`src/rtl/tm_player_pkg.sv`:
```
// tm_player_pkg: shared definitions for the TM netlist vector player.
//   - state_e        : replay controller states
//   - VEC_W_DEF      : default vector width (one bit per netlist input)
//   - DEPTH_DEF      : default vector table depth
//   - LFSR_TAPS      : Galois tap mask for x^62+x^61+x^6+x^5+1 (right-shifting form)
//   - LFSR_SEED      : nonzero fallback seed used when table entry 0 is zero
package tm_player_pkg;

  localparam int unsigned VEC_W_DEF = 62;
  localparam int unsigned DEPTH_DEF = 10;

  localparam logic [61:0] LFSR_TAPS = 62'h3000_0000_0000_0030;
  localparam logic [61:0] LFSR_SEED = 62'h2AAA_AAAA_5555_5555;

  typedef enum logic [1:0] {
    IDLE,
    PLAY,
    FIN
  } state_e;

endpackage

```
`src/rtl/tm_player_lfsr.sv`:
```
// tm_player_lfsr: W-bit right-shifting Galois LFSR with synchronous seed load.
// Ports:
//   clk_i   : clock
//   rst_ni  : asynchronous active-low reset (state cleared)
//   load_i  : load seed_i into the state (priority over en_i)
//   seed_i  : seed value
//   en_i    : advance the LFSR one step
//   next_o  : value the state takes on the next advance
module tm_player_lfsr
  import tm_player_pkg::*;
#(
  parameter int unsigned    W    = VEC_W_DEF,
  parameter logic [W-1:0]   TAPS = W'(LFSR_TAPS)
) (
  input  logic         clk_i,
  input  logic         rst_ni,
  input  logic         load_i,
  input  logic [W-1:0] seed_i,
  input  logic         en_i,
  output logic [W-1:0] next_o
);

  logic [W-1:0] state_q;

  assign next_o = state_q[0] ? ((state_q >> 1) ^ TAPS) : (state_q >> 1);

  always_ff @(posedge clk_i or negedge rst_ni) begin
    if (!rst_ni) begin
      state_q <= '0;
    end else if (load_i) begin
      state_q <= seed_i;
    end else if (en_i) begin
      state_q <= next_o;
    end
  end

endmodule

```
`src/rtl/tm_vector_player.sv`:
```
// tm_vector_player: loads a small table of input vectors and replays them,
// one per clock, for a programmable number of passes. vec_out is registered
// and holds its last value outside of replay.
// Optional: define TM_PLAYER_LFSR_EN to add lfsr_mode, which replaces table
// data with a Galois LFSR sequence seeded from table entry 0.
// Ports:
//   clk, rst (async active-low)
//   clear                       : empty the table (IDLE only, beats a load)
//   load_valid/load_ready/load_data : append one vector to the table
//   start/abort/stall/loops     : replay control; loops==0 means one pass
//   vec_out/vec_valid/vec_idx   : registered vector, fresh flag, table index
//   count                       : entries loaded
//   busy                        : replay in progress
//   done                        : one-cycle completion/abort pulse
module tm_vector_player
  import tm_player_pkg::*;
#(
  parameter int unsigned VEC_W  = VEC_W_DEF,
  parameter int unsigned DEPTH  = DEPTH_DEF,
  parameter int unsigned ADDR_W = 4,
  parameter int unsigned LOOP_W = 16
) (
  input  logic              clk,
  input  logic              rst,
  input  logic              clear,
  input  logic              load_valid,
  output logic              load_ready,
  input  logic [VEC_W-1:0]  load_data,
  input  logic              start,
  input  logic              abort,
  input  logic              stall,
  input  logic [LOOP_W-1:0] loops,
`ifdef TM_PLAYER_LFSR_EN
  input  logic              lfsr_mode,
`endif
  output logic [VEC_W-1:0]  vec_out,
  output logic              vec_valid,
  output logic [ADDR_W-1:0] vec_idx,
  output logic [ADDR_W:0]   count,
  output logic              busy,
  output logic              done
);

  state_e              state_q, state_d;
  logic [ADDR_W:0]     count_q, count_d;
  logic [VEC_W-1:0]    mem_q [DEPTH];
  logic [LOOP_W-1:0]   passes_q, passes_d;
  logic [ADDR_W-1:0]   rd_ptr_q, rd_ptr_d;
  logic                last_q, last_d;
  logic [VEC_W-1:0]    vec_out_q, vec_out_d;
  logic                vec_valid_q, vec_valid_d;
  logic [ADDR_W-1:0]   vec_idx_q, vec_idx_d;

  logic                wr_en;
  logic                entry;
  logic                present;
  logic [ADDR_W-1:0]   cur_rd;
  logic [LOOP_W-1:0]   cur_passes;
  logic [VEC_W-1:0]    play_data;

  assign load_ready = (state_q == IDLE) && (count_q < (ADDR_W+1)'(DEPTH));

`ifdef TM_PLAYER_LFSR_EN
  logic             mode_q, mode_d;
  logic             use_lfsr;
  logic [VEC_W-1:0] lfsr_seed;
  logic [VEC_W-1:0] lfsr_next;

  assign lfsr_seed = (mem_q[0] == '0) ? VEC_W'(LFSR_SEED) : mem_q[0];
  assign use_lfsr  = entry ? lfsr_mode : mode_q;
  assign play_data = use_lfsr ? (entry ? lfsr_seed : lfsr_next) : mem_q[cur_rd];

  tm_player_lfsr #(
    .W    (VEC_W),
    .TAPS (VEC_W'(LFSR_TAPS))
  ) u_lfsr (
    .clk_i  (clk),
    .rst_ni (rst),
    .load_i (entry),
    .seed_i (lfsr_seed),
    .en_i   (present && !entry),
    .next_o (lfsr_next)
  );

  always_comb begin
    mode_d = mode_q;
    if (entry) mode_d = lfsr_mode;
  end

  always_ff @(posedge clk or negedge rst) begin
    if (!rst) mode_q <= 1'b0;
    else      mode_q <= mode_d;
  end
`else
  assign play_data = mem_q[cur_rd];
`endif

  // The output registers are loaded one step ahead of the replay state, so the
  // first vector appears in the cycle after start and every PLAY cycle carries
  // a vector; last_q marks that the vector now showing is the final one.
  always_comb begin
    state_d     = state_q;
    count_d     = count_q;
    passes_d    = passes_q;
    rd_ptr_d    = rd_ptr_q;
    last_d      = last_q;
    vec_out_d   = vec_out_q;
    vec_valid_d = vec_valid_q;
    vec_idx_d   = vec_idx_q;
    wr_en       = 1'b0;
    entry       = 1'b0;
    present     = 1'b0;
    cur_rd      = rd_ptr_q;
    cur_passes  = passes_q;

    unique case (state_q)
      IDLE: begin
        if (clear) begin
          count_d = '0;
        end else begin
          if (load_valid && load_ready) begin
            wr_en   = 1'b1;
            count_d = count_q + (ADDR_W+1)'(1);
          end
          if (start && (count_q != '0)) begin
            state_d    = PLAY;
            entry      = 1'b1;
            present    = 1'b1;
            cur_rd     = '0;
            cur_passes = (loops == '0) ? LOOP_W'(1) : loops;
          end
        end
      end
      PLAY: begin
        if (abort || (!stall && last_q)) begin
          state_d     = FIN;
          vec_valid_d = 1'b0;
        end else if (stall) begin
          vec_valid_d = 1'b0;
        end else begin
          present = 1'b1;
        end
      end
      FIN: begin
        state_d     = IDLE;
        vec_valid_d = 1'b0;
      end
      default: state_d = IDLE;
    endcase

    // count_d covers a load accepted in the same cycle as start.
    if (present) begin
      vec_out_d   = play_data;
      vec_idx_d   = cur_rd;
      vec_valid_d = 1'b1;
      if ({1'b0, cur_rd} == (count_d - (ADDR_W+1)'(1))) begin
        rd_ptr_d = '0;
        passes_d = cur_passes - LOOP_W'(1);
        last_d   = (cur_passes == LOOP_W'(1));
      end else begin
        rd_ptr_d = cur_rd + ADDR_W'(1);
        passes_d = cur_passes;
        last_d   = 1'b0;
      end
    end
  end

  always_ff @(posedge clk or negedge rst) begin
    if (!rst) begin
      state_q     <= IDLE;
      count_q     <= '0;
      passes_q    <= '0;
      rd_ptr_q    <= '0;
      last_q      <= 1'b0;
      vec_out_q   <= '0;
      vec_valid_q <= 1'b0;
      vec_idx_q   <= '0;
    end else begin
      state_q     <= state_d;
      count_q     <= count_d;
      passes_q    <= passes_d;
      rd_ptr_q    <= rd_ptr_d;
      last_q      <= last_d;
      vec_out_q   <= vec_out_d;
      vec_valid_q <= vec_valid_d;
      vec_idx_q   <= vec_idx_d;
    end
  end

  always_ff @(posedge clk) begin
    if (wr_en) mem_q[count_q[ADDR_W-1:0]] <= load_data;
  end

  assign vec_out   = vec_out_q;
  assign vec_valid = vec_valid_q;
  assign vec_idx   = vec_idx_q;
  assign count     = count_q;
  assign busy      = (state_q == PLAY);
  assign done      = (state_q == FIN);

endmodule

```
`config.mk`:
```
export PLATFORM = asap7
export DESIGN_NAME = tm_vector_player
export DESIGN_NICKNAME = d
export VERILOG_FILES = /design/src/rtl/tm_player_pkg.sv /design/src/rtl/tm_player_lfsr.sv /design/src/rtl/tm_vector_player.sv
export SDC_FILE = /design/constraint.sdc
export NUM_CORES = 1
export LEC_CHECK = 0
export BUFFER_PORTS_ARGS = -buffer_cell BUFx2_ASAP7_75t_R
export CAP_MARGIN = 20
export CELL_PAD_IN_SITES_DETAIL_PLACEMENT = 1
export CELL_PAD_IN_SITES_GLOBAL_PLACEMENT = 1
export CORE_ASPECT_RATIO = 0.8
export CORE_MARGIN = 1.2
export CORE_UTILIZATION = 54
export CORNER = TC
export DETAILED_ROUTE_END_ITERATION = 10
export PLACE_DENSITY_LB_ADDON = 0.15
export SLEW_MARGIN = 0
export SYNTH_ARGS = -nofsm -noshare
export SYNTH_HDL_FRONTEND = slang
export SYNTH_SLANG_ARGS = --single-unit
```
`constraint.sdc`:
```
# times in ps, capacitances in fF
create_clock -name clk -period 825 [get_ports clk]
set_input_delay 123.75 -clock clk [delete_from_list [all_inputs] [get_ports clk]]
set_output_delay 123.75 -clock clk [all_outputs]
set_load 1 [all_outputs]
```
`asap7_excerpts/config.mk`:
```
# From asap7/config.mk (excerpt)
# The design's config.mk overrides what is set with ?=.
export DONT_USE_CELLS          = *x1p*_ASAP7* *xp*_ASAP7*
export DONT_USE_CELLS          += SDF* ICG*
export IO_PLACER_H             ?= M4
export IO_PLACER_V             ?= M5
export MIN_ROUTING_LAYER       ?= M2
export MIN_CLK_ROUTING_LAYER   ?= M4
export MAX_ROUTING_LAYER       ?= M7
```
`asap7_excerpts/tech.lef`:
```
# From asap7/lef/asap7_tech_1x_201209.lef (excerpt)
LAYER M2
  TYPE ROUTING ;
  DIRECTION HORIZONTAL ;
  WIDTH 0.018 ;
  PITCH 0.045 0.036 ;
END M2
LAYER M3
  TYPE ROUTING ;
  DIRECTION VERTICAL ;
  PITCH 0.036 ;
  WIDTH 0.018 ;
END M3
LAYER M4
  TYPE ROUTING ;
  DIRECTION HORIZONTAL ;
  PITCH 0.048 ;
  WIDTH 0.024 ;
END M4
LAYER M5
  TYPE ROUTING ;
  DIRECTION VERTICAL ;
  PITCH 0.048 ;
  WIDTH 0.024 ;
END M5
LAYER M6
  TYPE ROUTING ;
  DIRECTION HORIZONTAL ;
  PITCH 0.064 ;
  WIDTH 0.032 ;
END M6
LAYER M7
  TYPE ROUTING ;
  DIRECTION VERTICAL ;
  PITCH 0.064 ;
  WIDTH 0.032 ;
  TYPE ROUTING ;
  DIRECTION VERTICAL ;
END M7
# From asap7/lef/asap7sc7p5t_28_R_1x_220121a.lef (excerpt)
SITE asap7sc7p5t
  CLASS CORE ;
  SIZE 0.054 BY 0.270 ;
END asap7sc7p5t
```
`asap7_excerpts/setRC.tcl`:
```
# From asap7/setRC.tcl (excerpt)
# Resistance in kohm and capacitance in fF, per um of wire. Final timing uses extracted values instead.
set_layer_rc -layer M2 -resistance 4.62311E-02 -capacitance 1.84542E-01
set_layer_rc -layer M3 -resistance 3.63251E-02 -capacitance 1.53955E-01
set_layer_rc -layer M4 -resistance 2.03083E-02 -capacitance 1.89434E-01
set_layer_rc -layer M5 -resistance 1.93005E-02 -capacitance 1.71593E-01
set_layer_rc -layer M6 -resistance 1.18619E-02 -capacitance 1.76146E-01
set_layer_rc -layer M7 -resistance 1.25311E-02 -capacitance 1.47030E-01
set_wire_rc -signal -resistance 3.23151E-02 -capacitance 1.73323E-01
set_wire_rc -clock -resistance 5.13971E-02 -capacitance 1.44549E-01
```
`asap7_excerpts/cells.lib`:
```
/* An excerpt, not the whole library; the values are those that the flow read. It holds, for a
   selection of cell families, the type with the most instances after synthesis. Some cells of the
   worst setup path after layout are included. Delay tables are given for some arcs of that path,
   cut to the rows and columns near its slews and loads. Of an arc's conditions, only those that set
   its delay on the path are kept. The other tables are samples, cut to their first index points.
   All files have the units and conditions of the first. Other cells, attributes and tables are
   omitted. */
/* asap7/lib/NLDM/asap7sc7p5t_INVBUF_RVT_TT_nldm_220122.lib.gz */
library (asap7sc7p5t_INVBUF_RVT_TT_nldm_211120) {
  delay_model : table_lookup;
  capacitive_load_unit (1,ff);
  leakage_power_unit : "1pW";
  time_unit : "1ps";
  voltage_unit : "1V";
  nom_temperature : 25;
  nom_voltage : 0.7;
  operating_conditions (PVT_0P7V_25C) {
    process : 1;
    temperature : 25;
    voltage : 0.7;
  }
  cell (BUFx2_ASAP7_75t_R) {
    area : 0.0729;
    leakage_power () {
      value : 136.426;
    }
    pin (Y) {
      direction : output;
      function : "A";
    }
    pin (A) {
      direction : input;
      capacitance : 0.534279;
      rise_capacitance : 0.534279;
      fall_capacitance : 0.53423;
    }
  }
}
/* asap7/lib/NLDM/asap7sc7p5t_OA_RVT_TT_nldm_211120.lib.gz */
library (asap7sc7p5t_OA_RVT_TT_nldm_211120) {
  lu_table_template (delay_template_7x7_x1) {
    variable_1 : input_net_transition;
    variable_2 : total_output_net_capacitance;
  }
  cell (OA21x2_ASAP7_75t_R) {
    area : 0.10206;
    leakage_power () {
      value : 177.822;
    }
    pin (Y) {
      direction : output;
      function : "(A1 * B) + (A2 * B)";
      timing () {
        related_pin : "A2";
        timing_sense : positive_unate;
        timing_type : combinational;
        cell_fall (delay_template_7x7_x1) {
          index_1 ("5, 10");
          index_2 ("1.44, 2.88, 5.76");
          values ( \
            "23.7496, 27.2029, 32.9431", \
            "25.1128, 28.5773, 34.3032" \
          );
        }
      }
    }
    pin (A1) {
      direction : input;
      capacitance : 0.554684;
      rise_capacitance : 0.547145;
      fall_capacitance : 0.554684;
    }
    pin (A2) {
      direction : input;
      capacitance : 0.584891;
      rise_capacitance : 0.583924;
      fall_capacitance : 0.584891;
    }
    pin (B) {
      direction : input;
      capacitance : 0.572654;
      rise_capacitance : 0.572654;
      fall_capacitance : 0.565111;
    }
  }
}
/* asap7/lib/NLDM/asap7sc7p5t_SEQ_RVT_TT_nldm_220123.lib */
library (asap7sc7p5t_SEQ_RVT_TT_nldm_220123) {
  power_lut_template (passive_power_template_7x1) {
    variable_1 : input_transition_time;
  }
  cell (DFFHQNx1_ASAP7_75t_R) {
    area : 0.2916;
    leakage_power () {
      value : 229.737;
    }
    pin (QN) {
      direction : output;
      function : "IQN";
    }
    pin (CLK) {
      direction : input;
      capacitance : 0.474736;
      rise_capacitance : 0.474467;
      fall_capacitance : 0.474736;
      internal_power () {
        when : "(!D * !QN)";
        fall_power (passive_power_template_7x1) {
          index_1 ("5, 10");
          values ( \
            "0.573837, 0.570405" \
          );
        }
      }
    }
    pin (D) {
      direction : input;
      capacitance : 0.558822;
      rise_capacitance : 0.558822;
      fall_capacitance : 0.555706;
    }
    ff (IQN,IQNN) {
      clocked_on : "CLK";
      next_state : "!D";
    }
  }
}
/* asap7/lib/NLDM/asap7sc7p5t_SIMPLE_RVT_TT_nldm_211120.lib.gz */
library (asap7sc7p5t_SIMPLE_RVT_TT_nldm_211120) {
  lu_table_template (delay_template_7x7_x1) {
    variable_1 : input_net_transition;
    variable_2 : total_output_net_capacitance;
  }
  cell (AND4x2_ASAP7_75t_R) {
    area : 0.11664;
    pin (Y) {
      direction : output;
      function : "(A * B * C * D)";
      timing () {
        related_pin : "B";
        timing_sense : positive_unate;
        timing_type : combinational;
        cell_rise (delay_template_7x7_x1) {
          index_1 ("20, 40, 80");
          index_2 ("11.52, 23.04, 46.08");
          values ( \
            "63.0118, 86.7342, 132.664", \
            "67.7017, 91.4397, 137.38", \
            "75.7512, 99.5903, 145.544" \
          );
        }
      }
    }
    pin (A) {
      direction : input;
      capacitance : 0.594102;
      rise_capacitance : 0.593134;
      fall_capacitance : 0.594102;
    }
    pin (B) {
      direction : input;
      capacitance : 0.551155;
      rise_capacitance : 0.551155;
      fall_capacitance : 0.540222;
    }
    pin (C) {
      direction : input;
      capacitance : 0.548683;
      rise_capacitance : 0.548683;
      fall_capacitance : 0.536434;
    }
    pin (D) {
      direction : input;
      capacitance : 0.565816;
      rise_capacitance : 0.565816;
      fall_capacitance : 0.553128;
    }
  }
  cell (NAND2x1_ASAP7_75t_R) {
    area : 0.08748;
    leakage_power () {
      value : 91.2355;
    }
    pin (Y) {
      direction : output;
      function : "(!A) + (!B)";
    }
    pin (A) {
      direction : input;
      capacitance : 0.990183;
      rise_capacitance : 0.990183;
      fall_capacitance : 0.953971;
    }
    pin (B) {
      direction : input;
      capacitance : 0.990331;
      rise_capacitance : 0.988843;
      fall_capacitance : 0.990331;
    }
  }
  cell (OR4x1_ASAP7_75t_R) {
    area : 0.10206;
    pin (Y) {
      direction : output;
      function : "(A) + (B) + (C) + (D)";
      timing () {
        related_pin : "D";
        timing_sense : positive_unate;
        timing_type : combinational;
        cell_fall (delay_template_7x7_x1) {
          index_1 ("10, 20");
          index_2 ("11.52, 23.04");
          values ( \
            "79.099, 116.809", \
            "80.98, 118.685" \
          );
        }
      }
    }
    pin (A) {
      direction : input;
      capacitance : 0.596175;
      rise_capacitance : 0.596175;
      fall_capacitance : 0.592498;
    }
    pin (B) {
      direction : input;
      capacitance : 0.551855;
      rise_capacitance : 0.541074;
      fall_capacitance : 0.551855;
    }
    pin (C) {
      direction : input;
      capacitance : 0.547777;
      rise_capacitance : 0.537029;
      fall_capacitance : 0.547777;
    }
    pin (D) {
      direction : input;
      capacitance : 0.567232;
      rise_capacitance : 0.554792;
      fall_capacitance : 0.567232;
    }
  }
  cell (XNOR2x2_ASAP7_75t_R) {
    area : 0.16038;
    pin (Y) {
      direction : output;
      function : "(A * B) + (!A * !B)";
      timing () {
        related_pin : "B";
        timing_sense : negative_unate;
        timing_type : combinational;
        when : "!A";
        cell_fall (delay_template_7x7_x1) {
          index_1 ("10, 20");
          index_2 ("1.44, 2.88, 5.76");
          values ( \
            "35.6131, 39.2336, 45.1802", \
            "38.2382, 41.883, 47.8217" \
          );
        }
      }
    }
    pin (A) {
      direction : input;
      capacitance : 0.972655;
      rise_capacitance : 0.968393;
      fall_capacitance : 0.972655;
    }
    pin (B) {
      direction : input;
      capacitance : 0.940348;
      rise_capacitance : 0.940348;
      fall_capacitance : 0.83577;
    }
  }
}
```
Use of the excerpt's cells after synthesis
Cells by type
  DFFHQNx1: number 620, area of all instances 180.792 µm²
  NAND2x1: number 578, area of all instances 50.563 µm²
  OA21x2: number 568, area of all instances 57.970 µm²
  BUFx2: number 363, area of all instances 26.463 µm²
  XNOR2x2: number 8, area of all instances 1.283 µm²
  OR4x1: number 8, area of all instances 0.816 µm²
  AND4x2: number 2, area of all instances 0.233 µm²
  types not in the excerpt (36): number 1332, area of all instances 159.389 µm²
  all cells: number 3479, area of all instances 477.510 µm²

Slew, load and delay along the final worst setup path
Loads are pin plus wire capacitance. Wire resistance can move a delay away from a plain table lookup.
Launch
  path type: register to register
  clock arrival at the launching flip-flop: 96.0 ps
Arcs
  DFFASRHQNx1: pins CLK -> QN, transitions rise -> fall, input wire delay 0.0 ps, input transition 16.4 ps, load capacitance 10.06 fF, arc delay 99.9 ps
  AND5x2: pins C -> Y, transitions fall -> fall, input wire delay 1.1 ps, input transition 89.1 ps, load capacitance 2.07 fF, arc delay 52.7 ps
  OR4x1: pins D -> Y, transitions fall -> fall, input wire delay 0.2 ps, input transition 13.8 ps, load capacitance 13.47 fF, arc delay 83.3 ps
  BUFx6f: pins A -> Y, transitions fall -> fall, input wire delay 1.7 ps, input transition 106.3 ps, load capacitance 58.08 fF, arc delay 55.1 ps
  NAND2x1: pins B -> Y, transitions fall -> rise, input wire delay 25.0 ps, input transition 112.8 ps, load capacitance 1.35 fF, arc delay 34.5 ps
  AO32x1: pins A2 -> Y, transitions rise -> rise, input wire delay 0.1 ps, input transition 37.5 ps, load capacitance 1.76 fF, arc delay 35.0 ps
  AO22x1: pins A1 -> Y, transitions rise -> rise, input wire delay 0.1 ps, input transition 22.8 ps, load capacitance 2.63 fF, arc delay 34.1 ps
  AND4x2: pins B -> Y, transitions rise -> rise, input wire delay 0.1 ps, input transition 29.1 ps, load capacitance 19.34 fF, arc delay 79.0 ps
  AND4x1: pins D -> Y, transitions rise -> rise, input wire delay 2.1 ps, input transition 100.4 ps, load capacitance 1.03 fF, arc delay 41.8 ps
  XNOR2x2: pins B -> Y, transitions rise -> fall, input wire delay 0.1 ps, input transition 18.3 ps, load capacitance 0.72 fF, arc delay 36.0 ps
  OA21x2: pins A2 -> Y, transitions fall -> fall, input wire delay 0.1 ps, input transition 9.6 ps, load capacitance 0.75 fF, arc delay 23.3 ps
End of the path
  data arrival time: 701.5 ps
  required time: 914.5 ps
  slack: 213.0 ps

==> metrics <==
fraction of layout instances using a drive strength above 1=29.4%; Crit. End Element=flop; final setup fails=0; switching portion of total power=31.5%; Num CTS Buffers=38; post-layout power=3970 µW; DRC violations left=0; Worst Setup Start Kind=flop; adder-cell share of the synthesized area=0%; Power Dens Cells=about 8000 mW/mm²; MaxCap Viol Count=0; routed wl M4=around 1200 µm; antenna viol nets, final=0; clk slew on worst S/H paths=18 ps; compound-gate portion of the synthesized area=25.2%; post-layout net count=around 3,500; Slew Viols, Final=9; WP buf/inv=1; xor and xnor area share after synthesis=less than 1%; largest family of logic cells by synthesized area=compound AO/OA/AOI/OAI gates; path type of the worst setup path=flop to flop; cell breakdown of the critical path=AND5x2, OR4x1, BUFx6f, NAND2x1, AO32x1, AO22x1, AND4x2, AND4x1, XNOR2x2, OA21x2; routability cong.=~0.55; setup bufs post-CTS=0; # diodes=0; critical path's largest stage delay=approximately 100 ps; Tcrit/Tclk final=roughly 74%; total grt overflow=0; Clk Latency, worst-skew pair=just under 100 ps; Core Box Area=868 µm²; post-DP HPWL=around 6400 µm; WL final=between 10,000 and 15,000 µm; RSZ-0062 raised after global routing=false; final setup TNS=0 ps; DR pass1 iterations=4; io pins=160; sequential share of power=around 45%; Starting Density=~55%; Clock Skew=between 10 and 15 ps; Yosys reg bits=between 700 and 800; Gate power share=between 30% and 40%; M3 WL=approximately 5500 µm; Worst Path Required=915 ps; sequential area share after synthesis=between 40 and 50%; GRT Overall Usage=approximately 13%; detailed-routing wirelength on M2=~4600 µm; final worst path period need=612 ps; Leak=~0.45 µW; Synth cell types=between 40 and 50; vias per cell=roughly 9; Final Core Density=~57%; outcome=finished, violations left; post-CTS sizing=0; global-route wire length before repair=17,300 µm; CTS root buf=BUFx8; CTS max path bufs=3; Final Hold Vio Count=0; Layout area overhead=3.61%; 1st-iter DRT viols=816; Placed Instances=3,647; H-tree depth=2; Die H=29.0 µm; Sinks on Clock Net=approximately 720; Slowest cell on crit path=DFFASRHQNx1; Synth Cell Area=478 µm²; R2R Setup Slk=213 ps; cell count after synthesis=~3,500; largest net degree at the start of global routing=190; wire per inst=approximately 3.1 µm; vias in the first global route=just over 30,000; critical path arrival=~700 ps; die footprint=around 0.0010 mm²; Simple-Gate Fraction of Synth Area=between 20% and 30%; final non-filler cell total=3,717; CTS tree=done; Top delay family on crit path=simple AND/OR/NAND/NOR gates; Port Buffer Count=between 150 and 200; worst slew pin tran=roughly 320 ps; worst-case vdd ir drop=approximately 3.4 mV; internal power=roughly 2700 µW; failing checks=slew limit; CTS Hold Bufs=0; Worst Hold Class=input port to asynchronous set/reset pin; vias=approximately 33,000; Yosys warning count=1; Clk pwr share=19.0%; worst-path fanout max=68; fmax=about 1600 MHz; NetSw=about 1300 µW; synthesized area per cell=between 0.1 and 0.15 µm²; die width=~36 µm; Worst slew margin=-0.482%; Core Rows=97
[layout make-up]
cell class / instances / area [µm²]
Fill cell: 5760 / 374
Multi-Input combinational cell: 2295 / 229
Sequential cell: 715 / 217
Timing Repair Buffer: 203 / 17.1
Clock buffer: 62 / 15.6
Tap cell: 243 / 7.09
Inverter: 96 / 4.26
Tie cell: 95 / 4.16
Clock inverter: 8 / 0.962
[per-layer routing]
layer	share of wire, %	vias to the layer above	global-route usage [%]
M2	40	19100	32.6
M4	10	188	2.13
M7	0	-	0
M1	-	11900	-
M5	2.1	0	1.90
M6	0	0	0
M3	48	2023	26.5
[power groups by stage]
stage	Sequential, µW	Clock [µW]	Combinational, µW
3_3_place_gp	1820	0	1400
2_1_floorplan	1790	0	1270
6_report	1790	757	1430
4_1_cts	1790	760	1430
5_1_grt	1800	789	1490
3_5_place_dp	1820	0	1420
[cell families (layout without fill, tap and decap cells)]
group | after synthesis | in the layout
xor gates and xnor gates | 9 | 9
AOI/OAI and AO/OA | 1078 | 1078
buffers and inverters | 468 | 369
other | 1 | 95
DFF | 715 | 715
and+or+nand+nor | 1208 | 1208
[flip-flops by register name, indices dropped and copies added, names as in the netlist]
name       flops
last_q         1
mem_q        620
passes_q      16
vec_valid      1
count          5
vec_out       62
rd_ptr_q       4
state_q        2
vec_idx        4
[layout by cell type (no fill, tap or decap), types with 18 or more instances in the layout]
master | netlist | routed
AND2x2 | 81 | 81
AO21x1 | 153 | 153
OA21x2 | 568 | 568
BUFx2 | 363 | 165
OA211x2 | 67 | 67
BUFx16f | 0 | 36
OR3x1 | 140 | 140
DFFHQNx1 | 620 | 620
NAND2x1 | 578 | 578
DFFASRHQNx1 | 95 | 95
BUFx3 | 2 | 22
BUFx6f | 6 | 18
NOR2x1 | 89 | 89
AND3x1 | 273 | 273
TIEHIx1 | 1 | 95
AO221x1 | 190 | 190
AOI21x1 | 66 | 66
INVx1 | 95 | 94
[through the flow]
stage,hold slack (ps),instance area [µm²],setup WS [ps]
after floorplan,56.1,482,350
after global placement,57.8,478,234
after detailed placement,58.4,478,228
after CTS,41.5,495,233
after global routing,38.1,495,213
final,37.7,495,213
[synth_stat cells]
library cell | instances | area [µm²]
DFFHQNx1 | 620 | 181
NAND2x1 | 578 | 50.6
OA21x2 | 568 | 58.0
BUFx2 | 363 | 26.5
AND3x1 | 273 | 23.9
AO221x1 | 190 | 27.7
AO21x1 | 153 | 13.4
OR3x1 | 140 | 12.2
DFFASRHQNx1 | 95 | 36.0
INVx1 | 95 | 4.16
NOR2x1 | 89 | 7.79
AND2x2 | 81 | 7.09
OA211x2 | 67 | 7.81
AOI21x1 | 66 | 7.70
AND4x1 | 13 | 1.33
AOI211x1 | 11 | 1.92
OR4x1 | 8 | 0.816
XNOR2x2 | 8 | 1.28
OR2x2 | 7 | 0.612
BUFx6f | 6 | 0.875
AO31x2 | 5 | 1.17
AND5x1 | 4 | 0.467
NAND3x1 | 4 | 0.642
NOR3x1 | 4 | 0.642
OAI21x1 | 4 | 0.467
AOI221x1 | 3 | 0.612
AOI22x1 | 3 | 0.437
OR5x1 | 3 | 0.350
AND4x2 | 2 | 0.233
AO32x1 | 2 | 0.233
BUFx3 | 2 | 0.175
AND5x2 | 1 | 0.292
AO21x2 | 1 | 0.102
AO221x2 | 1 | 0.160
AO22x1 | 1 | 0.131
AO22x2 | 1 | 0.146
BUFx4f | 1 | 0.117
INVx2 | 1 | 0.0583
NAND2x2 | 1 | 0.146
OA222x2 | 1 | 0.175
OA22x2 | 1 | 0.146
TIEHIx1 | 1 | 0.0437
XNOR2x1 | 1 | 0.175
[path summary, 6_finish.rpt]
check / to / cells after the start / from
min reg2reg: vec_out[27]$_DFFE_PN0P_ / 1 / vec_out[27]$_DFFE_PN0P_
min in group clk: vec_out[27]$_DFFE_PN0P_ / 1 / vec_out[27]$_DFFE_PN0P_
max in group asynchronous: vec_out[54]$_DFFE_PN0P_ / 2 / rst
min: vec_out[29]$_DFFE_PN0P_ / 1 / rst
max reg2reg: passes_q[14]$_DFFE_PN0P_ / 10 / count[1]$_DFF_PN0_
max: passes_q[14]$_DFFE_PN0P_ / 10 / count[1]$_DFF_PN0_
Note: power is estimated with default switching activity, not from simulation.
